$ cat config.mk
export PLATFORM = asap7
export DESIGN_NAME = usb_line_arbiter
export DESIGN_NICKNAME = d
export VERILOG_FILES = /design/src/rtl/usb_arb_pkg.sv /design/src/rtl/usb_linestate_decode.sv /design/src/rtl/usb_line_arbiter.sv
export SDC_FILE = /design/constraint.sdc
export NUM_CORES = 1
export LEC_CHECK = 0
export ABC_AREA = 1
export BUFFER_PORTS_ARGS = -buffer_cell BUFx2_ASAP7_75t_R
export CAP_MARGIN = 20
export CORE_UTILIZATION = 35
export CORNER = BC
export CTS_CLUSTER_DIAMETER = 15
export DETAILED_ROUTE_END_ITERATION = 6
export PLACE_DENSITY_LB_ADDON = 0.1
export SYNTH_ARGS = -nofsm -noshare
export SYNTH_HDL_FRONTEND = slang
export SYNTH_HIERARCHICAL = 1
export SYNTH_MINIMUM_KEEP_SIZE = 0
export SYNTH_SLANG_ARGS = --single-unit
$ cat constraint.sdc
# times in ps, capacitances in fF
create_clock -name clk -period 320 [get_ports clk]
set_clock_uncertainty 20 [all_clocks]
set_input_delay 32 -clock clk [delete_from_list [all_inputs] [get_ports clk]]
set_output_delay 32 -clock clk [all_outputs]
set_load 0.5 [all_outputs]
$ cat src/rtl/usb_arb_pkg.sv
// Shared types and widths for the USB line arbiter.
package usb_arb_pkg;

  // Ownership states of the shared D+/D- pair.
  typedef enum logic [1:0] {
    IDLE    = 2'd0,
    GRANT_H = 2'd1,
    GRANT_D = 2'd2,
    TURN    = 2'd3
  } arb_state_t;

  // Decoded line state; SE1 folds into K.
  typedef enum logic [1:0] {
    LS_SE0 = 2'd0,
    LS_J   = 2'd1,
    LS_K   = 2'd2
  } line_state_t;

  localparam int SE0_CNT_W    = 2;
  localparam int RSP_TMR_W    = 8;
  localparam int BABBLE_CNT_W = 11;
  localparam int TA_CNT_W     = 4;

  // Map sampled D+/D- to a line state for the selected speed polarity.
  function automatic line_state_t decode_line(input logic p, input logic m,
                                              input logic fullspeed);
    line_state_t ls;
    if (!p && !m) ls = LS_SE0;
    else if (fullspeed ? (p && !m) : (!p && m)) ls = LS_J;
    else ls = LS_K;
    return ls;
  endfunction

endpackage

$ cat src/rtl/usb_linestate_decode.sv
// Line-state decoder: SE0 run counter and EOP detection (SE0 run >= 2 then J).
// eop_det is the same-cycle detection used by the arbiter FSM; eop is its
// registered copy, which is what leaves the block as the eop pulse.
module usb_linestate_decode
  import usb_arb_pkg::*;
#(
  parameter bit FULLSPEED = 1'b1
) (
  input  logic clk,
  input  logic nreset,
  input  logic linep,
  input  logic linem,
  input  logic clr,
  input  logic en,
  output logic eop_det,
  output logic eop
);

  line_state_t            line_state;
  logic [SE0_CNT_W-1:0]   se0_cnt;

  assign line_state = decode_line(linep, linem, FULLSPEED);
  assign eop_det    = en && !clr && (line_state == LS_J) && (se0_cnt >= 2'd2);

  // Saturating SE0 run counter, held at 0 outside a grant.
  always_ff @(posedge clk or negedge nreset) begin
    if (!nreset) begin
      se0_cnt <= '0;
    end else if (clr || !en) begin
      se0_cnt <= '0;
    end else if (line_state == LS_SE0) begin
      if (se0_cnt != 2'd3) se0_cnt <= se0_cnt + 2'd1;
    end else begin
      se0_cnt <= '0;
    end
  end

  // Registered one-cycle EOP strobe.
  always_ff @(posedge clk or negedge nreset) begin
    if (!nreset) eop <= 1'b0;
    else         eop <= eop_det;
  end

endmodule

$ cat src/rtl/usb_line_arbiter.sv
// USB D+/D- ownership arbiter: one drive grant at a time, release on EOP,
// turnaround gap, and device response timer after each host packet.
// Optional babble detector enabled by defining USB_BABBLE_DET_EN.
//
// Request/grant: a requester holds its req high for as long as it wants the
// line; the grant rises one cycle after req is sampled in IDLE and falls one
// cycle after EOP, a req drop (abort) or babble. Grants are never both high.
module usb_line_arbiter
  import usb_arb_pkg::*;
#(
  parameter bit          FULLSPEED    = 1'b1,
  parameter int unsigned TA_BITS      = 2,
  parameter int unsigned TIMEOUT_BITS = 18,
  parameter int unsigned MAX_PKT_BITS = 1200
) (
  input  logic clk,
  input  logic nreset,
  input  logic host_req,
  input  logic dev_req,
  input  logic linep,
  input  logic linem,
  output logic host_gnt,
  output logic dev_gnt,
  output logic eop,
  output logic rsp_timeout,
  output logic babble
);

  localparam logic [TA_CNT_W-1:0]  TA_LAST = TA_CNT_W'(TA_BITS - 1);
  localparam logic [RSP_TMR_W-1:0] TMO_END = RSP_TMR_W'(TIMEOUT_BITS);

  arb_state_t             state, state_nxt;
  logic [TA_CNT_W-1:0]    ta_cnt;
  logic [RSP_TMR_W-1:0]   rsp_tmr;
  logic                   rsp_armed;
  logic                   in_grant, grant_entry, eop_det, babble_hit;

  assign in_grant    = (state == GRANT_H) || (state == GRANT_D);
  assign grant_entry = (state == IDLE) && (host_req || dev_req);

  usb_linestate_decode #(.FULLSPEED(FULLSPEED)) u_decode (
    .clk     (clk),
    .nreset  (nreset),
    .linep   (linep),
    .linem   (linem),
    .clr     (grant_entry),
    .en      (in_grant),
    .eop_det (eop_det),
    .eop     (eop)
  );

  // State register.
  always_ff @(posedge clk or negedge nreset) begin
    if (!nreset) state <= IDLE;
    else         state <= state_nxt;
  end

  // Next-state logic: host priority in IDLE, EOP beats abort/babble.
  always_comb begin
    state_nxt = state;
    case (state)
      IDLE: begin
        if (host_req)     state_nxt = GRANT_H;
        else if (dev_req) state_nxt = GRANT_D;
      end
      GRANT_H: if (eop_det || !host_req || babble_hit) state_nxt = TURN;
      GRANT_D: if (eop_det || !dev_req || babble_hit)  state_nxt = TURN;
      TURN:    if (ta_cnt == TA_LAST) state_nxt = IDLE;
      default: state_nxt = IDLE;
    endcase
  end

  // Registered grants derived from the next state.
  always_ff @(posedge clk or negedge nreset) begin
    if (!nreset) begin
      host_gnt <= 1'b0;
      dev_gnt  <= 1'b0;
    end else begin
      host_gnt <= (state_nxt == GRANT_H);
      dev_gnt  <= (state_nxt == GRANT_D);
    end
  end

  // Turnaround counter, counts TURN cycles from 0.
  always_ff @(posedge clk or negedge nreset) begin
    if (!nreset)             ta_cnt <= '0;
    else if (state != TURN)  ta_cnt <= '0;
    else                     ta_cnt <= ta_cnt + 1'b1;
  end

  // Response timer: arms on host EOP, disarms silently on any grant entry.
  always_ff @(posedge clk or negedge nreset) begin
    if (!nreset) begin
      rsp_tmr     <= '0;
      rsp_armed   <= 1'b0;
      rsp_timeout <= 1'b0;
    end else begin
      rsp_timeout <= 1'b0;
      if (grant_entry) begin
        rsp_armed <= 1'b0;
      end else if ((state == GRANT_H) && eop_det) begin
        rsp_armed <= 1'b1;
        rsp_tmr   <= '0;
      end else if (rsp_armed && ((state == TURN) || (state == IDLE))) begin
        if (rsp_tmr == TMO_END) begin
          rsp_timeout <= 1'b1;
          rsp_armed   <= 1'b0;
        end else begin
          rsp_tmr <= rsp_tmr + 1'b1;
        end
      end
    end
  end

`ifdef USB_BABBLE_DET_EN
  logic [BABBLE_CNT_W-1:0] bab_cnt;

  assign babble_hit = in_grant && !eop_det &&
                      (bab_cnt == BABBLE_CNT_W'(MAX_PKT_BITS - 1));

  // Babble counter: granted cycles since entry; forced release at the limit.
  always_ff @(posedge clk or negedge nreset) begin
    if (!nreset) begin
      bab_cnt <= '0;
      babble  <= 1'b0;
    end else begin
      babble <= babble_hit;
      if (!in_grant) bab_cnt <= '0;
      else           bab_cnt <= bab_cnt + 1'b1;
    end
  end
`else
  assign babble_hit = 1'b0;
  assign babble     = 1'b0;
`endif

endmodule

==> run summary, run 1 <==
Clock tree synthesis inserted a total of 3 buffers. For this configuration, the core starts out at a cell density of 35.8%. The gate count after technology mapping is 158. The setup check on the worst reg-to-reg path leaves a slack of 19 ps.

The pin slew with the least headroom to its limit came out at 79.8 ps. By instance count, the leading cell after synthesis is INVx1_ASAP7_75t_R. In the detailed route, the total length drawn on M4 is 16 µm. The placed wire-length estimate after detailed placement came out at 267 µm.

The slowest stage of the critical path is the DFFASRHQNx1_ASAP7_75t_R cell. The proportion of power drawn by flip-flops and latches is 38.9%. The share of total power dissipated in combinational logic is 48.1%. The share of synthesized area occupied by flip-flops and latches is 38.3%. The cell type contributing the most total cell area after synthesis is DFFASRHQNx1_ASAP7_75t_R. The total standard cell area after synthesis came out at 20.8 µm². For this run the aggregate overflow at the end of global routing stands at 0. In this run the worst hold path is classified as in -> reg. The routability congestion estimate came out at 0.533. The largest incremental delay on the critical path came out at 58 ps. The source of the critical timing path is state[0]. Port buffering added 9 buffers. The max-slew violation total from the final report was 0.

The switching power total came out at 163 µW. The maximum ir drop on the vdd rail is 0.00208 V. The tool flagged a number of max-cap violations equal to 0.

The peak clock frequency supported by timing is 3.32 GHz. In this run the worst path has a maximum fanout of 9. Sorting the synthesized cells by how often they occur yields 22 x INVx1_ASAP7_75t_R, 21 x DFFASRHQNx1_ASAP7_75t_R, 20 x NOR2x1_ASAP7_75t_R. The detailed-route DRC error count is 0. For this run, the number of Yosys warnings is 33.

In the final routing, the length of wire on M2 measures 137 µm. The share of synthesized registers carrying an async set or reset came out at 100%. Power spread over the standard cell area amounts to 14600 nW/µm². The data arrival time of the critical path is 302 ps. The nature of the critical path startpoint is a register.

After detailed routing, the M3 layer carries 162 µm of wire. The number of cells on the critical path came out at 11. The CTS H-tree depth is 1.

The worst setup path is of the reg -> reg kind. The time the final worst path needs with I/O delays and setup is 301 ps. The floorplan die area is 94.1 µm².

The required time of the worst setup path is 321 ps. The number of cells on the worst reg-to-reg path is 11. The headroom to the max-slew limit came out at 75.1%. The mean cell area of the mapped netlist came out at 0.131 µm². The core region is 58.0 µm². The switching part of the total power came out at 45.9%. The antenna diode count came out at 0.

The y dimension of the die is 9.70 µm. The run finished with clean final reports. The buffer count from post-CTS setup fixing is 0. The number of nets with antenna violations after detailed routing is 0.

The first-pass iteration count of the detailed router came out at 2. After synthesis, the netlist uses 30 different library cells. The floorplan row count came out at 28. The maximum buffer depth of the clock tree came out at 2.

Clock-pin slew was measured on the worst setup and hold paths at 25 ps. The clock network burns 13.0% of the power. Setup repair after global routing left no endpoint under its margin. The global routing usage summed across all routing layers is 4.57%. The quantity of hold-fixing buffers added after cts came out at 7. The maximum number of pins on one net before global-route repair came out at 22. The count of final hold-check violations came to 0.

The violation count after the first detailed-route iteration is 26. The filler cells instantiated in the layout total 299. The worst reg2reg path endpoint is rsp_tmr[0]. Dividing the final minimum period by the clock period gives 94.0%.

The kind of capture point of the worst setup path is a register. The number of buffers and inverters on the critical path is 1. The register bit count reported by yosys is 21.

The internal portion of the total power is 192 µW. The first global-routing pass estimated 565 µm of wire. The average wire per standard cell is 1.29 µm. Walking the worst path, the cells encountered are NAND2x1, AO21x2, INVx3, NOR2x2, NAND2x1, NOR2x1, NAND2x1, NOR2x2, AOI21x1, NOR2x2, OAI21x1. In this run the worst setup path terminates at rsp_tmr[0].

Grouping stages by cell kind, the critical path spends the most delay in simple AND/OR/NAND/NOR gates. The cell at the root of the clock tree is BUFx2_ASAP7_75t_R. The per-cell via count in the routed design is 5.40. The design draws 355 µW.

The clock net sink count is 21. In the post-synthesis netlist, the biggest area contributors are DFFASRHQNx1_ASAP7_75t_R 38%, OAI21x1_ASAP7_75t_R 10%, NOR2x1_ASAP7_75t_R 8.4%. The final total negative setup slack came out at 0 ps.

The final number of setup-violating endpoints came out at 0. The ratio of cells with drive above 1 in the final layout came out at 27.8%. The routed layout has 1351 vias. For this run, the leading register cell type out of synthesis is DFFASRHQNx1_ASAP7_75t_R. For this run, the post-layout net count is 201.

The number of global-route vias before repair is 1296. Summed over its instances, the top area cell type makes up 38.3% of the synthesized netlist area. The total wire length after detailed routing is 323 µm. The leakage power figure came out at 0.0122 µW. The layout-stage area growth over the synthesis result came out at 17.1%. In this run the critical register-to-register path is launched from state[0].

The latest clock arrival within the worst-skew pair is 34 ps. The CTS tree is done. The I/O pin count came out at 11. The die boundary width is 9.70 µm. The number of gates given a new drive strength after cts came out at 0.
## final cells by class
type	instances	area [µm²]	area share, %
tie	22	0.962	3.96
tap	56	1.63	6.71
timing repair buffer	17	1.25	5.16
sequential	21	7.96	32.7
clock buffer	4	0.292	1.20
inverter	30	1.56	6.41
multi-input combinational	100	10.7	43.8
## flip-flops by register name, summed over array words and instances (netlist names)
name	count
rsp_armed	1
state	2
ta_cnt	4
rsp_tmr	8
dev_gnt	1
host_gnt	1
u_decode/eop	1
u_decode/se0_cnt	2
rsp_timeout	1
## worst min path at each step
stage                            to  cells past startpoint  slack [ps]      from
after floorplan             dev_gnt                      0          -5    nreset
after global placement    ta_cnt[1]                      1          23    nreset
after detailed placement  ta_cnt[1]                      1          23    nreset
after CTS                  state[0]                      4           3  host_req
after global routing       state[0]                      4           1  host_req
final                      state[0]                      4           4  host_req
## per-stage QoR
step / util (%) / setup slack (ps) / cells / hold WS (ps) / instance area [µm²]
global placement: 40.6 / 28.3 / 239 / 22.6 / 23.5
global route: 42.0 / 5.24 / 250 / 1.17 / 24.3
CTS: 42.0 / 19.4 / 250 / 2.54 / 24.3
floorplan: - / 32.7 / 177 / -4.90 / 21.6
detailed placement: 40.6 / 22.8 / 239 / 23.4 / 23.5
finish: 42.0 / 19.1 / 250 / 3.97 / 24.3
## placed cells by master (no fill, tap or decap), drive strengths merged
| master | synthesis | layout |
|---|---|---|
| INV | 30 | 30 |
| NOR2 | 28 | 28 |
| DFFASRHQN | 21 | 21 |
| TIEHI | 2 | 21 |
| BUF | 4 | 21 |
| OAI21 | 18 | 18 |
| NAND2 | 18 | 18 |
| AO21 | 8 | 8 |
| AND2 | 6 | 6 |
| AOI21 | 4 | 4 |
| AND4 | 4 | 4 |
| OA21 | 3 | 3 |
| NAND3 | 3 | 3 |
| AND3 | 2 | 2 |
| XOR2 | 2 | 2 |
| OR4 | 2 | 2 |
| OAI22 | 1 | 1 |
| NOR3 | 1 | 1 |
| TIELO | 1 | 1 |
## per-layer routing
layer	vias to the layer above	share of wire, %	GRT usage, %
M1	539	-	-
M2	763	42	10.1
M3	38	50	9.21
M4	11	5.0	1.69
M5	0	2.2	1.23
M6	0	0	0
M7	-	0	0
## tightest hold or removal path: stages
cell and delay (ps):
BUFx2_ASAP7_75t_R 10, BUFx2_ASAP7_75t_R 13, INVx1_ASAP7_75t_R 8, OAI22x1_ASAP7_75t_R 9
## logic make-up (layout without fill, tap and decap cells)
group | after synthesis | after routing | share of synthesized area [%]
buf+inv | 34 | 51 | 9.69
compound gates | 34 | 34 | 18.0
other cells | 3 | 22 | 0.632
flops | 21 | 21 | 38.3
simple gates | 64 | 64 | 31.8
xor+xnor | 2 | 2 | 1.54
## power by group through the flow
stage / Combinational, µW / Clock (µW) / Sequential, µW
global route: 180 / 50.6 / 140
finish: 171 / 46.2 / 138
floorplan: 176 / 0 / 123
CTS: 172 / 48.0 / 138
global placement: 170 / 0 / 141
detailed placement: 170 / 0 / 141
(Power assumes the default switching activity.)
==> run 2: changes to the inputs <==
--- a/config.mk
+++ b/config.mk
@@ -12,7 +12,7 @@
 export CORNER = BC
 export CTS_CLUSTER_DIAMETER = 15
 export DETAILED_ROUTE_END_ITERATION = 6
-export PLACE_DENSITY_LB_ADDON = 0.1
+export PLACE_DENSITY = 0.49
 export SYNTH_ARGS = -nofsm -noshare
 export SYNTH_HDL_FRONTEND = slang
 export SYNTH_HIERARCHICAL = 1
==> run summary, run 2 (synthesis gave the netlist of run 1 again) <==
The number of buffer cells added on primary ports is 9 (unchanged). The required time of the worst setup path is 322 ps (was 321 ps). The category of the most critical setup path is reg -> reg (unchanged). The routability congestion estimate is 0.524 (was 0.533). Status: complete, no violations (unchanged). The time the final worst path needs with I/O delays and setup is 301 ps (about the same). The number of filler instances in the final layout is 309 (was 299).

The switching part of the total power is 44.2% (was 45.9%). The total number of vias came out at 1355 (was 1351). The violation count after the first detailed-route iteration is 11 (was 26). The origin of the critical flop-to-flop path is state[0] (unchanged).

The register ranked first by flip-flop count was rsp_tmr (unchanged). The cell at the root of the clock tree was BUFx2_ASAP7_75t_R (unchanged). The global-route wire length before repair came to 579 µm (was 565 µm). The latest clock arrival within the worst-skew pair came out at 36 ps (was 34 ps). The slowest cell on the critical path is DFFASRHQNx1_ASAP7_75t_R (unchanged).

The fraction of power consumed by combinational cells came out at 45.7% (was 48.1%). The kind of capture point of the worst setup path is a register (unchanged). The total congestion overflow is 0 (unchanged). The layout-stage area growth over the synthesis result was 17.9% (was 17.1%). The initial standard-cell utilization of the core is 35.8% (unchanged).

The global-route track usage on M2 came out at 10.5% (was 10.1%). The largest incremental delay on the critical path is 58 ps (about the same). The count of final hold-check violations came out at 0 (unchanged). The number of nets with antenna violations after detailed routing is 0 (unchanged). The maximum number of pins on one net before global-route repair was 22 (unchanged). The peak clock frequency supported by timing is 3.33 GHz (was 3.32 GHz).

The number of standard cells in the layout, taps in and fillers out is 250 (unchanged). The internal power component is 209 µW (was 192 µW). The reported max-cap violation count came out at 0 (unchanged). The post-placement worst setup slack is 22.1 ps (was 22.8 ps). The first-pass iteration count of the detailed router is 3 (was 2). The clock net sink count was 21 (unchanged).

The number of flip-flops under the largest register name came out at 8 (unchanged). The buffer count from post-CTS setup fixing came out at 0 (unchanged). The die boundary width is 9.70 µm (unchanged).

The number of global-route vias before repair came out at 1328 (was 1296). The CTS tree is done (unchanged). The number of buffers and inverters on the critical path came to 1 (unchanged). The number of nets in the finished design is 201 (unchanged). The floorplan die area is 94.1 µm² (unchanged).

The placed wire-length estimate after detailed placement was 271 µm (was 267 µm). The final critical-path share of the clock period is 94.0% (about the same). The beginning of the worst hold path is host_req (unchanged). The antenna diode count came out at 0 (unchanged). The detailed-route DRC error count is 0 (unchanged). The per-cell via count in the routed design is 5.42 (was 5.40). The type of the tightest min-delay check was in -> reg (unchanged). The family with the most delay on the worst path is simple AND/OR/NAND/NOR gates (unchanged). The final total negative setup slack is 0 ps (unchanged). The maximum buffer depth of the clock tree came out at 2 (unchanged).

The leading cell type in the layout, fill and taps excluded is INVx1_ASAP7_75t_R (unchanged). The M4 usage in global routing is 1.69% (unchanged). The source of the critical timing path is state[0] (unchanged). The data arrival time of the critical path is 303 ps (was 302 ps). The total power density per cell area is 15300 nW/µm² (was 14600 nW/µm²). The clock-pin slew on the worst setup and hold paths is 26 ps (was 25 ps). The maximum ir drop on the vdd rail came out at 0.00238 V (was 0.00208 V).

The share of power burned in the clock network came to 17.4% (was 13.0%). The CTS H-tree depth is 1 (unchanged). The routing usage on M3 came out at 9.60% (was 9.21%). The number of gates given a new drive strength after cts came out at 0 (unchanged). The I/O pin count is 11 (unchanged). The headroom to the max-slew limit came out at 75.1% (about the same). The leakage power figure came out at 0.0123 µW (was 0.0122 µW). The max-slew violation total from the final report came out at 0 (unchanged). The busiest layer in global routing is M2 (unchanged). The y dimension of the die is 9.70 µm (unchanged).

The average wire per standard cell came out at 1.33 µm (was 1.29 µm). The least setup slack across all paths after layout came out at 19.3 ps (was 19.1 ps). Chain of cells forming the critical path: NAND2x1, AO21x2, INVx3, NOR2x2, NAND2x1, NOR2x1, NAND2x1, NOR2x2, AOI21x1, NOR2x2, OAI21x1 (unchanged). The instance count after placement with tap cells included is 239 (unchanged).

The nature of the critical path startpoint was a register (unchanged). The core box area is 58.0 µm² (unchanged). The CTS buffer count came out at 3 (unchanged). The ratio of cells with drive above 1 in the final layout came out at 27.8% (unchanged). The proportion of power drawn by flip-flops and latches was 36.8% (was 38.9%). Largest registers ranked by flip-flop count: rsp_tmr x8, ta_cnt x4 (unchanged). The final number of setup-violating endpoints is 0 (unchanged). The global routing usage summed across all routing layers is 4.68% (was 4.57%). The maximum fanout encountered on the critical timing path came out at 9 (unchanged). The floorplan row count is 28 (unchanged). The total wire length after detailed routing is 333 µm (was 323 µm).

The pin slew with the least headroom to its limit is 79.8 ps (about the same). Most frequent cells in the layout: 22 x INVx1_ASAP7_75t_R, 21 x DFFASRHQNx1_ASAP7_75t_R, 21 x TIEHIx1_ASAP7_75t_R (unchanged). Setup repair after global routing missed its margin: no (unchanged). The switching power total is 166 µW (was 163 µW).
## run 2: changes by cell type in the layout (fill, tap and decap cells not counted)
cell	delta
BUFx2_ASAP7_75t_R	-1
BUFx12_ASAP7_75t_R	+1
## run 2: worst paths after layout
| kind | slack (ps) | end | cells after the start |
|---|---|---|---|
| max | 19 | rsp_tmr[1] | 11 |
| min | 4 | state[0] | 4 |
| max reg2reg | 19 | rsp_tmr[1] | 11 |
| min reg2reg | 29 | u_decode/se0_cnt[0] | 2 |
| max in group asynchronous | 258 | rsp_tmr[7] | 3 |
| min in group asynchronous | 4 | ta_cnt[1] | 3 |
## run 2: metrics by stage
stage / hold WS (ps) / util, % / area (µm²) / power [µW]
2_1_floorplan: -4.90 / - / 21.6 / 298
3_3_place_gp: 22.8 / 40.6 / 23.5 / 310
3_5_place_dp: 23.4 / 40.6 / 23.5 / 311
4_1_cts: 2.47 / 42.2 / 24.5 / 377
5_1_grt: 3.96 / 42.2 / 24.5 / 388
6_report: 3.55 / 42.2 / 24.5 / 375
## run 2: repair_timing
action	4_1_cts	5_1_grt
hold endpoints to repair	27	0
hold buffers	7	0
setup endpoints to repair	0	0
## run 2: layer usage
| metal | routed length [µm] | vias to the layer above |
|---|---|---|
| M1 | - | 539 |
| M2 | 138 | 770 |
| M3 | 171 | 38 |
| M4 | 15 | 8 |
| M5 | 7 | 0 |
| M6 | 0 | 0 |
| M7 | 0 | - |
## run 2: worst reg2reg max path, stage by stage (launching register included)
cell and delay (ps):
DFFASRHQNx1_ASAP7_75t_R 58, NAND2x1_ASAP7_75t_R 18, AO21x2_ASAP7_75t_R 27, INVx3_ASAP7_75t_R 18, NOR2x2_ASAP7_75t_R 18, NAND2x1_ASAP7_75t_R 12, NOR2x1_ASAP7_75t_R 14, NAND2x1_ASAP7_75t_R 19
NOR2x2_ASAP7_75t_R 20, AOI21x1_ASAP7_75t_R 38, NOR2x2_ASAP7_75t_R 16, OAI21x1_ASAP7_75t_R 11
## run 2: power groups by stage
stage / registers [µW] / logic [µW] / clock network, µW
after floorplan: 123 / 176 / 0
after global placement: 141 / 169 / 0
after detailed placement: 140 / 170 / 0
after CTS: 138 / 173 / 66.5
after global routing: 140 / 180 / 67.8
final: 138 / 172 / 65.5
## run 2: cell type report
| class | count | area [µm²] | share of cell area (%) |
|---|---|---|---|
| Sequential cell | 21 | 7.96 | 32.5 |
| Tie cell | 22 | 0.962 | 3.93 |
| Inverter | 30 | 1.56 | 6.37 |
| Multi-Input combinational cell | 100 | 10.7 | 43.5 |
| Timing Repair Buffer | 17 | 1.25 | 5.12 |
| Clock buffer | 4 | 0.452 | 1.85 |
| Tap cell | 56 | 1.63 | 6.67 |
==> run 3: changes to the inputs <==
--- a/config.mk
+++ b/config.mk
@@ -12,7 +12,7 @@
 export CORNER = BC
 export CTS_CLUSTER_DIAMETER = 15
 export DETAILED_ROUTE_END_ITERATION = 6
-export PLACE_DENSITY = 0.49
+export PLACE_DENSITY = 0.51
 export SYNTH_ARGS = -nofsm -noshare
 export SYNTH_HDL_FRONTEND = slang
 export SYNTH_HIERARCHICAL = 1
==> constraint.sdc (replaced) <==
# times in ps, capacitances in fF
create_clock -name clk -period 250 [get_ports clk]
set_clock_uncertainty 20 [all_clocks]
set_input_delay 25 -clock clk [delete_from_list [all_inputs] [get_ports clk]]
set_output_delay 25 -clock clk [all_outputs]
set_load 0.5 [all_outputs]
==> run summary, run 3 (synthesis gave the netlist of run 1 again) <==
Most frequent cells in the layout: 22 x INVx1_ASAP7_75t_R, 21 x BUFx2_ASAP7_75t_R, 21 x DFFASRHQNx1_ASAP7_75t_R, 21 x TIEHIx1_ASAP7_75t_R, 20 x NOR2x1_ASAP7_75t_R (was 22 x INVx1_ASAP7_75t_R, 21 x DFFASRHQNx1_ASAP7_75t_R, 21 x TIEHIx1_ASAP7_75t_R). The core box area is 58.0 µm² (unchanged). The origin of the critical flop-to-flop path was state[1] (was state[0]). The CTS H-tree depth came out at 1 (unchanged). The global-route track usage on M2 came out at 11.2% (was 10.5%). The data arrival time of the critical path is 248 ps (was 303 ps). The total congestion overflow came out at 0 (unchanged).

The ratio of cells with drive above 1 in the final layout came out at 34.0% (was 27.8%). The register area came out at 7.96 µm² (unchanged). The time the final worst path needs with I/O delays and setup came to 245 ps (was 301 ps). The M3 layer wire length in the routed design is 191 µm (was 171 µm).

The global-route wire length before repair is 626 µm (was 579 µm). The number of global-route vias before repair is 1428 (was 1328). The worst reg2reg path endpoint was rsp_tmr[6] (was rsp_tmr[1]). Largest registers ranked by flip-flop count: rsp_tmr x8, ta_cnt x4 (unchanged). The total wire length after detailed routing came to 361 µm (was 333 µm). The maximum ir drop on the vdd rail came out at 0.00380 V (was 0.00238 V). The violation count after the first detailed-route iteration is 23 (was 11). The clock net sink count is 21 (unchanged).

The final hold slack is 4.72 ps (was 3.55 ps). The number of buffer cells added on primary ports is 9 (unchanged). The pin slew with the least headroom to its limit is 70.8 ps (was 79.8 ps). The headroom to the max-slew limit came out at 77.9% (was 75.1%). The layout-stage area growth over the synthesis result came out at 26.0% (was 17.9%). The total number of vias came out at 1384 (was 1355). The category of the most critical setup path was reg -> reg (unchanged). The CTS buffer count came out at 3 (unchanged). The clock-pin slew on the worst setup and hold paths is 28 ps (was 26 ps). The latest clock arrival within the worst-skew pair is 35 ps (was 36 ps).

The routing usage on M3 came to 10.3% (was 9.60%). The number of nets in the finished design came to 219 (was 201). The type of the tightest min-delay check is in -> reg (unchanged). The worst hold path stage count is 4 (unchanged).

The antenna diode count came to 0 (unchanged). The peak clock frequency supported by timing was 4.08 GHz (was 3.33 GHz). The slack of the worst reg-to-reg path is 5 ps (was 19 ps). The M4 routed wirelength is 13 µm (was 15 µm).

Status: complete, no violations (unchanged). The count of final hold-check violations is 0 (unchanged). The cell at the root of the clock tree is BUFx2_ASAP7_75t_R (unchanged).

The I/O pin count came out at 11 (unchanged). The die boundary width came out at 9.70 µm (unchanged). The nature of the critical path startpoint is a register (unchanged).

The first-pass iteration count of the detailed router came out at 2 (was 3). The initial standard-cell utilization of the core came out at 35.8% (unchanged). The M4 usage in global routing is 1.01% (was 1.69%). The CTS tree is done (unchanged). The placed wire-length estimate after detailed placement came out at 274 µm (was 271 µm).

The capture point of the worst path is rsp_tmr[6] (was rsp_tmr[1]). Setup repair after global routing missed its margin: yes (was no). The maximum buffer depth of the clock tree came out at 2 (unchanged). The area of the multi-input gates came to 10.7 µm² (about the same).

The floorplan die area came to 94.1 µm² (unchanged). The global routing usage summed across all routing layers is 5.00% (was 4.68%). The reported max-cap violation count came out at 0 (unchanged). The leading cell type in the layout, fill and taps excluded was INVx1_ASAP7_75t_R (unchanged).

The final number of setup-violating endpoints is 0 (unchanged). The floorplan row count came out at 28 (unchanged). The final critical-path share of the clock period came out at 98.0% (was 94.0%). The busiest layer in global routing is M2 (unchanged).

The leakage power figure came to 0.0145 µW (was 0.0123 µW). The depth of the worst register-to-register path came out at 13 (was 11). The kind of capture point of the worst setup path is a register (unchanged).

The number of nets with antenna violations after detailed routing came out at 0 (unchanged). The total power density per cell area is 19800 nW/µm² (was 15300 nW/µm²). The maximum number of pins on one net before global-route repair came out at 22 (unchanged).

The register ranked first by flip-flop count is rsp_tmr (unchanged). The required time of the worst setup path came out at 252 ps (was 322 ps). The detailed-route DRC error count is 0 (unchanged). The number of flip-flops under the largest register name came out at 8 (unchanged). The max-slew violation total from the final report came out at 0 (unchanged). The final total negative setup slack is 0 ps (unchanged). The per-cell via count in the routed design is 5.16 (was 5.42). The y dimension of the die is 9.70 µm (unchanged). The routability congestion estimate came to 0.487 (was 0.524).

The maximum fanout encountered on the critical timing path came out at 4 (was 9). The average wire per standard cell came out at 1.35 µm (was 1.33 µm). The source of the critical timing path is state[1] (was state[0]). The number of filler instances in the final layout is 304 (was 309). The wire length on M2 came out at 149 µm (was 138 µm).
==> run 3: changes by cell type in the layout (fill, tap and decap cells not counted) <==
cell                before  now
AND2x2_ASAP7_75t_R       6    5
BUFx2_ASAP7_75t_R       19   21
INVx3_ASAP7_75t_R        2    1
BUFx3_ASAP7_75t_R        1   16
AND2x4_ASAP7_75t_R       0    1
BUFx6f_ASAP7_75t_R       0    1
INVx4_ASAP7_75t_R        2    3
==> run 3: layout make-up <==
type	instances	area share, %
Tie cell	22	3.68
Timing Repair Buffer	35	10.9
Tap cell	56	6.24
Sequential cell	21	30.4
Clock buffer	4	1.73
Inverter	30	6.02
Multi-Input combinational cell	100	41.0
==> run 3: repair_timing <==
item,CTS,global route
setup buffers,3,4
gates resized for setup,0,1
setup endpoints to repair,9,9
hold buffers,9,0
pin swaps,1,2
endpoints found under the hold margin,28,0
==> run 3: stage by stage <==
step	setup slack, ps	std cells	util [%]	area [µm²]	power (µW)
3_5_place_dp	-4.72	248	42.0	24.3	416
5_1_grt	-6.83	268	45.1	26.2	540
2_1_floorplan	-30.5	177	-	21.6	382
3_3_place_gp	-2.28	248	42.0	24.3	414
4_1_cts	1.96	264	44.4	25.7	506
6_report	4.95	268	45.1	26.2	519
==> run 3: critical path, cell delays in order, from the launching register on <==
cell	delay (ps)
DFFASRHQNx1_ASAP7_75t_R	48
BUFx3_ASAP7_75t_R	21
NOR2x2_ASAP7_75t_R	9
NOR2x1_ASAP7_75t_R	10
INVx2_ASAP7_75t_R	8
NOR2x2_ASAP7_75t_R	8
NAND2x1_ASAP7_75t_R	9
NOR2x1_ASAP7_75t_R	11
NAND2x1_ASAP7_75t_R	16
NOR2x2_ASAP7_75t_R	17
AOI21x1_ASAP7_75t_R	16
BUFx3_ASAP7_75t_R	19
OAI21x1_ASAP7_75t_R	10
OAI21x1_ASAP7_75t_R	7
==> run 3: power by group <==
group          total (µW)  switching, µW  internal (µW)  leakage [µW]
Sequential            168           36.6            131       0.00224
Combinational         266            144            121        0.0119
Clock                85.4           41.9           43.5      0.000359
==> run 3: how the worst min path moves through the flow <==
| stage | start | to | slack [ps] |
|---|---|---|---|
| after floorplan | nreset | dev_gnt | -12 |
| after global placement | nreset | u_decode/se0_cnt[1] | 16 |
| after detailed placement | nreset | u_decode/se0_cnt[1] | 17 |
| after CTS | host_req | host_gnt | 2 |
| after global routing | host_req | host_gnt | 4 |
| final | host_req | host_gnt | 5 |
==> run 3: routing by layer <==
| layer | vias up | share of wire (%) |
|---|---|---|
| M7 | - | 0 |
| M5 | 0 | 1.9 |
| M6 | 0 | 0 |
| M1 | 575 | - |
| M4 | 10 | 3.6 |
| M3 | 28 | 53 |
| M2 | 771 | 41 |
